## src/rtl/pipe_stage_skid.sv

```systemverilog
// pipe_stage_skid: inter-stage pipeline register with valid/ready handshake
// and a 2-entry skid buffer (main + skid), so in_ready is fully registered.
// Carries a WIDTH-bit payload and a SIDE_W-bit sticky side field.
// Optional feature: define PIPE_STALL_CNT_EN to build a saturating
// stall-cycle counter on stall_cnt (otherwise stall_cnt is tied to 0).
module pipe_stage_skid #(
  parameter int unsigned          WIDTH     = 32,
  parameter int unsigned          SIDE_W    = 1,
  parameter logic [WIDTH-1:0]     NOP_VALUE = '0,
  parameter int unsigned          CNT_W     = 16
) (
  input  logic              clk,
  input  logic              rst,
  input  logic              flush,
  input  logic              in_valid,
  output logic              in_ready,
  input  logic [WIDTH-1:0]  in_data,
  input  logic [SIDE_W-1:0] in_side,
  output logic              out_valid,
  input  logic              out_ready,
  output logic [WIDTH-1:0]  out_data,
  output logic [SIDE_W-1:0] out_side,
  output logic [CNT_W-1:0]  stall_cnt
);

  logic              r_main_valid;
  logic [WIDTH-1:0]  r_main_data;
  logic [SIDE_W-1:0] r_side;
  logic              r_skid_valid;
  logic [WIDTH-1:0]  r_skid_data;
  logic [SIDE_W-1:0] r_skid_side;
  logic              r_in_ready;

  logic              w_main_valid;
  logic [WIDTH-1:0]  w_main_data;
  logic [SIDE_W-1:0] w_side;
  logic              w_skid_valid;
  logic [WIDTH-1:0]  w_skid_data;
  logic [SIDE_W-1:0] w_skid_side;

  logic w_acc;
  logic w_fire;

  assign w_acc  = in_valid & r_in_ready;
  assign w_fire = r_main_valid & out_ready;

  // Next-state selection: flush, then refill main (from skid first, keeping
  // FIFO order), otherwise hold main and park any accepted payload in skid.
  always_comb begin
    w_main_valid = r_main_valid;
    w_main_data  = r_main_data;
    w_side       = r_side;
    w_skid_valid = r_skid_valid;
    w_skid_data  = r_skid_data;
    w_skid_side  = r_skid_side;
    if (flush) begin
      w_main_valid = 1'b0;
      w_main_data  = NOP_VALUE;
      w_side       = '0;
      w_skid_valid = 1'b0;
      w_skid_data  = NOP_VALUE;
      w_skid_side  = '0;
    end else if (!r_main_valid || w_fire) begin
      if (r_skid_valid) begin
        w_main_valid = 1'b1;
        w_main_data  = r_skid_data;
        w_side       = r_skid_side;
        if (w_acc) begin
          w_skid_data = in_data;
          w_skid_side = in_side;
        end else begin
          w_skid_valid = 1'b0;
        end
      end else if (w_acc) begin
        w_main_valid = 1'b1;
        w_main_data  = in_data;
        w_side       = in_side;
      end else begin
        // Bubble: data returns to NOP, side field is sticky and holds.
        w_main_valid = 1'b0;
        w_main_data  = NOP_VALUE;
      end
    end else if (w_acc) begin
      w_skid_valid = 1'b1;
      w_skid_data  = in_data;
      w_skid_side  = in_side;
    end
  end

  // State registers; in_ready is registered from the next skid state.
  always_ff @(posedge clk) begin
    if (rst) begin
      r_main_valid <= 1'b0;
      r_main_data  <= NOP_VALUE;
      r_side       <= '0;
      r_skid_valid <= 1'b0;
      r_skid_data  <= NOP_VALUE;
      r_skid_side  <= '0;
      r_in_ready   <= 1'b1;
    end else begin
      r_main_valid <= w_main_valid;
      r_main_data  <= w_main_data;
      r_side       <= w_side;
      r_skid_valid <= w_skid_valid;
      r_skid_data  <= w_skid_data;
      r_skid_side  <= w_skid_side;
      r_in_ready   <= ~w_skid_valid;
    end
  end

  assign in_ready  = r_in_ready;
  assign out_valid = r_main_valid;
  assign out_data  = r_main_data;
  assign out_side  = r_side;

`ifdef PIPE_STALL_CNT_EN
  logic [CNT_W-1:0] r_stall_cnt;

  // Count cycles where a valid payload is blocked downstream; saturates,
  // cleared by reset only (flush leaves it alone).
  always_ff @(posedge clk) begin
    if (rst) begin
      r_stall_cnt <= '0;
    end else if (r_main_valid && !out_ready && (r_stall_cnt != '1)) begin
      r_stall_cnt <= r_stall_cnt + CNT_W'(1);
    end
  end

  assign stall_cnt = r_stall_cnt;
`else
  assign stall_cnt = '0;
`endif

endmodule

```

## config.mk

```make
export PLATFORM = ihp-sg13g2
export DESIGN_NAME = pipe_stage_skid
export DESIGN_NICKNAME = d
export VERILOG_FILES = /design/src/rtl/pipe_stage_skid.sv
export SDC_FILE = /design/constraint.sdc
export NUM_CORES = 1
export LEC_CHECK = 0
export BUFFER_PORTS_ARGS = -buffer_cell sg13g2_buf_2
export CAP_MARGIN = 40
export CORE_MARGIN = 22
export CORE_UTILIZATION = 50
export CTS_BUF_LIST = sg13g2_buf_2
export DETAILED_ROUTE_END_ITERATION = 16
export PLACE_DENSITY = 0.73
export SLEW_MARGIN = 0
export SYNTH_ARGS = -nofsm -noshare
export SYNTH_HDL_FRONTEND = slang
export SYNTH_SLANG_ARGS = --single-unit
```

## constraint.sdc

```tcl
create_clock -name clk -period 1.15 [get_ports clk]
set_input_delay 0.1725 -clock clk [delete_from_list [all_inputs] [get_ports clk]]
set_output_delay 0.1725 -clock clk [all_outputs]
set_load 0.005 [all_outputs]
```

======== Word-level counts from Yosys, hierarchy flattened ========
Cells that the tools add are included.
operators by class
  muxes and demuxes ....................... 16
  reductions and logical operators ........ 5
  bitwise operators ....................... 3
  equality and inequality tests ........... 1
operators by type and width
  kind                                          number
  two-way mux 32 bit                            5
  two-way mux 1 bit                             11
  AND 1 bit                                     2
  inequality test 2 bit, second input constant  1
  AND reduction 2 bit                           1
  nonzero test 2 bit                            1
  OR reduction 2 bit                            1
  zero test 1 bit                               1
  logical OR 1 bit                              1
  inverter 1 bit                                1
storage, ports and cells
  word-level logic and storage cells ...... 32
  output and inout port bits .............. 51
  bits of input ports ..................... 38
  register bits after elaboration ......... 69

======== Depth between registers and ports, before layout ========
  depth in word-level cells ............... 6
  gate-level depth with buffers ........... 6

======== Least setup slack after synthesis ========
No wires, ideal clock.
  kind .................................... input to register
  start point ............................. input port out_ready
  end point ............................... register r_skid_data[23]
  arrival time ............................ 0.761 ns
  stages .................................. 4
  slack ................................... 0.267 ns
  cell sequence ........................... nand2b_2 a21oi_2 buf_8 mux2_1
between the ends
  word-level cells in the longest chain between the ends .. 3
  elaborated cells on any way between the ends .. 4
  classes of those cells .................. 1 x eq/ne; 1 x mux; 1 x bitwise; 1 x reduce/logical
ends and longest elaborated chain
  item                                                                          line  source
  start, declared                                                               20    input logic out_ready,
  AND 1 bit *                                                                   45    assign w_fire = r_main_valid & out_ready;
  logical OR 1 bit *                                                            63    end else if (!r_main_valid || w_fire) begin
  inequality test 2 bit (no source line) or two-way mux 32 bit (tied branches)  n/a
  end signal, assigned                                                          105   r_skid_data <= w_skid_data;
  end, declared                                                                 30    logic [WIDTH-1:0] r_skid_data;
Every way passes the cells marked *; elsewhere a longest branch is shown, timed or not.
A chain may end at the register's enable or synchronous reset.

======== Final worst setup path ========
  start point ............................. register r_in_ready (netlist: in_ready)
  end point ............................... register r_main_data[8] (netlist: out_data[8])
between the ends
  word-level cells in the longest chain between the ends .. 3
ends and longest elaborated chain
  item                    line  source
  start, declared         32    logic r_in_ready;
  start signal, assigned  107   r_in_ready <= ~w_skid_valid;
  AND 1 bit               44    assign w_acc = in_valid & r_in_ready;
  two-way mux 32 bit      74    end else if (w_acc) begin
  two-way mux 32 bit      64    if (r_skid_valid) begin
  end signal, assigned    102   r_main_data <= w_main_data;
  end, declared           27    logic [WIDTH-1:0] r_main_data;
No other way between the ends.

==> metrics.md <==
| Metric | Value |
|---|---|
| Port Buffers | 72 |
| Critical Path End Type | flip-flop |
| Clk_skew | 11.0 ps |
| Routability Congestion | 0.525 |
| Core Area | 12,300 um^2 |
| Fmax | 997 MHz |
| Worst path top cell family by delay | buffers and inverters |
| DP Area | 7770 um^2 |
| CTS Buf Count | 17 |
| Critical setup path kind | flip-flop to flip-flop |
| Initial antenna violation count | 0 |
| Buf/Inv on CP | 2 |
| Final worst path period share | 87.2% |
| Placed insts | 522 |
| Worst Hold Class | input pin to flip-flop |
| Status | finished, violations left |
| Max Cap Viol | 0 |
| Clock slew at reported path FFs | 70 ps |
| # DRC | 0 |
| Max-fanout violation count | 1 |
| Commonest non-fill, non-tap cell in the layout | buf_2 |
| Post CTS Setup Buffer Count | 0 |
| ANT cells | 0 |
| Max incr delay on CP | 220 ps |
| H-Tree Depth | 4 |
| Final setup violating endpoints | 0 |
| Crit-path cells | a21o_1 -> nand3_1 -> buf_1 -> buf_4 -> o21ai_1 |
| Final core utilization | 64.9% |
| Sequential Area | 3380 um^2 |
| Net count, final | 580 |
| Final instance area | 8000 um^2 |
| RSZ-0062 raised after global routing | false |
| TAP cells | 0 |
| CTS tree | built |
| Worst EP arrival | 1200 ps |
| Critical path peak fanout | 8 |
| Total die area | 24,600 um^2 |
| Via-per-instance ratio | 4.99 |
| Syn_area_per_cell | 17.5 um^2 |
| Syn Std Cell Area | 6360 um^2 |
| Worst-skew pair later-pin latency | 330 ps |
| Post-CTS Resized | 0 |
| GR Overflow Total | 0 |
| Fraction of layout instances using a drive strength above 1 | 21.6% |
| Pins Over Slew Limit | 0 |
| Area grow syn2layout | 25.8% |
| Slowest cell on the critical path | dfrbpq_1 |
| Die height | 157 um |
| Max Buffers Root-to-Sink | 2 |
| Distinct cells, synth | 23 |
| Initial DRT Pass Iterations | 4 |
| IO Count | 89 |
| Final ANT Viol Nets | 0 |
| P_leak | 0.315 uW |
| YS warnings | 1 |
| Total wire length | 12.3 mm |
| Syn Inst Count | 364 |
| Fillcell total | 616 |
| Slew @ Worst Pin | 193 ps |
| Largest net degree at the start of global routing | 17 |
| CTS Sinks | 69 |
| Main synth FF type | dfrbpq_1 |
| Crit path time final | 1000 ps |
| Share of the yosys chip area belonging to registers | 53.2% |
| Non-filler instance count after layout | 551 |
| First-pass GRT wire length | 18.9 mm |
| Multi-input gate area | 2560 um^2 |
| Maximum VDD drop | 6.21 mV |
| Detailed Place HPWL | 9.84 mm |
| Most frequent cells in the layout | buf_2 (101), and2_1 (99), dfrbpq_1 (69), tiehi (69), a21oi_1 (34) |
| Hold Vio Cnt, Final | 0 |
| Yosys reg bits | 69 |
| Final setup TNS | 0 ps |
| Initial Util | 51.6% |
| Type of origin of the critical path | flip-flop |
| Slew HR | 92.3% |
| GRT Total Usage | 7.04% |
| DR iter-0 viols | 137 |
| Post-DR wirelength/cell | 22.3 um |
| Failing checks | max-fanout violations |
| Pwr/cell area | 555 nW/um^2 |
| CTS root buf | buf_2 |
| Core Rows | 29 |
| Via count | 2,750 |
| Die Width | 157 um |
| Data required time of the critical path | 1340 ps |
| Vias in the first global route | 2,912 |
sequential cells by signal, summed over array words and instances (netlist names):
signal,count
r_skid_data,32
out_data,32
out_side,1
r_skid_valid,1
r_skid_side,1
in_ready,1
out_valid,1
cells by family (layout without fill, tap and decap cells):
group,Yosys count,count (layout),share of synthesized area [%]
AO/OA/AOI/OAI,70,70,10.2
flip-flops,69,69,53.2
buffers and inverters,46,150,6.28
AND/OR/NAND/NOR,144,144,20.6
other,2,85,0.228
multiplexers,33,33,9.51
tightest hold or removal path, stage by stage:
cell,delay (ps)
buf_2,60
a21oi_1,70
o21ai_1,50
layer usage:
layer	vias up	track usage (%)	routed length (um)
Metal5	-	0	0
Metal4	0	0	138
Metal3	25	10.8	5180
Metal2	1181	18.3	6960
Metal1	1544	-	-
where the power goes:
group | switching, uW | internal, uW | total [uW]
clock network | 544 | 316 | 860
logic | 154 | 145 | 299
registers | 13.1 | 3270 | 3280
total | 711 | 3730 | 4440
final cells by class:
type,count,area share (%)
clock buffer,17,1.93
inverter,1,0.0681
timing repair buffer,121,15.2
tie,85,7.71
multi-input combinational,247,32.0
sequential,69,42.3
clock inverter,11,0.749
synthesized netlist by cell type, types with 2 or more instances:
master / number / share of area (%)
nand3_1: 33 / 4.7
mux2_1: 30 / 8.6
mux2_2: 3 / 0.94
a21oi_1: 34 / 4.9
and2_1: 99 / 14
dfrbpq_1: 69 / 53
buf_2: 10 / 1.4
nor3_1: 2 / 0.29
nand2_1: 3 / 0.34
nor2_1: 2 / 0.23
buf_8: 3 / 1.1
a21o_1: 2 / 0.40
buf_1: 32 / 3.7
o21ai_1: 33 / 4.7
through the flow:
step | setup WS [ps] | power [uW] | hold slack [ps]
2_1_floorplan | 267 | 3490 | 274
3_3_place_gp | 120 | 3620 | 276
3_5_place_dp | 68.7 | 3630 | 280
4_1_cts | 132 | 4470 | 29.7
5_1_grt | 24.5 | 4600 | 9.40
6_report | 147 | 4440 | 48.4
repair_timing:
item                                    in CTS  in global routing
hold buffers                                 0                  1
endpoints found under the hold margin        0                  1
endpoints found under the setup margin       0                  0
worst paths after layout:
path	from	end	slack [ps]	depth (start not counted)
worst max-delay path	in_ready$_SDFF_PP1_	out_data[8]$_SDFFE_PP0P_	150	5
worst min-delay path	in_data[10]	out_data[10]$_SDFFE_PP0P_	50	3
worst max register to register	in_ready$_SDFF_PP1_	out_data[8]$_SDFFE_PP0P_	150	5
worst min register to register	out_data[27]$_SDFFE_PP0P_	out_data[27]$_SDFFE_PP0P_	290	2
Note: power is estimated with default switching activity, not from simulation.
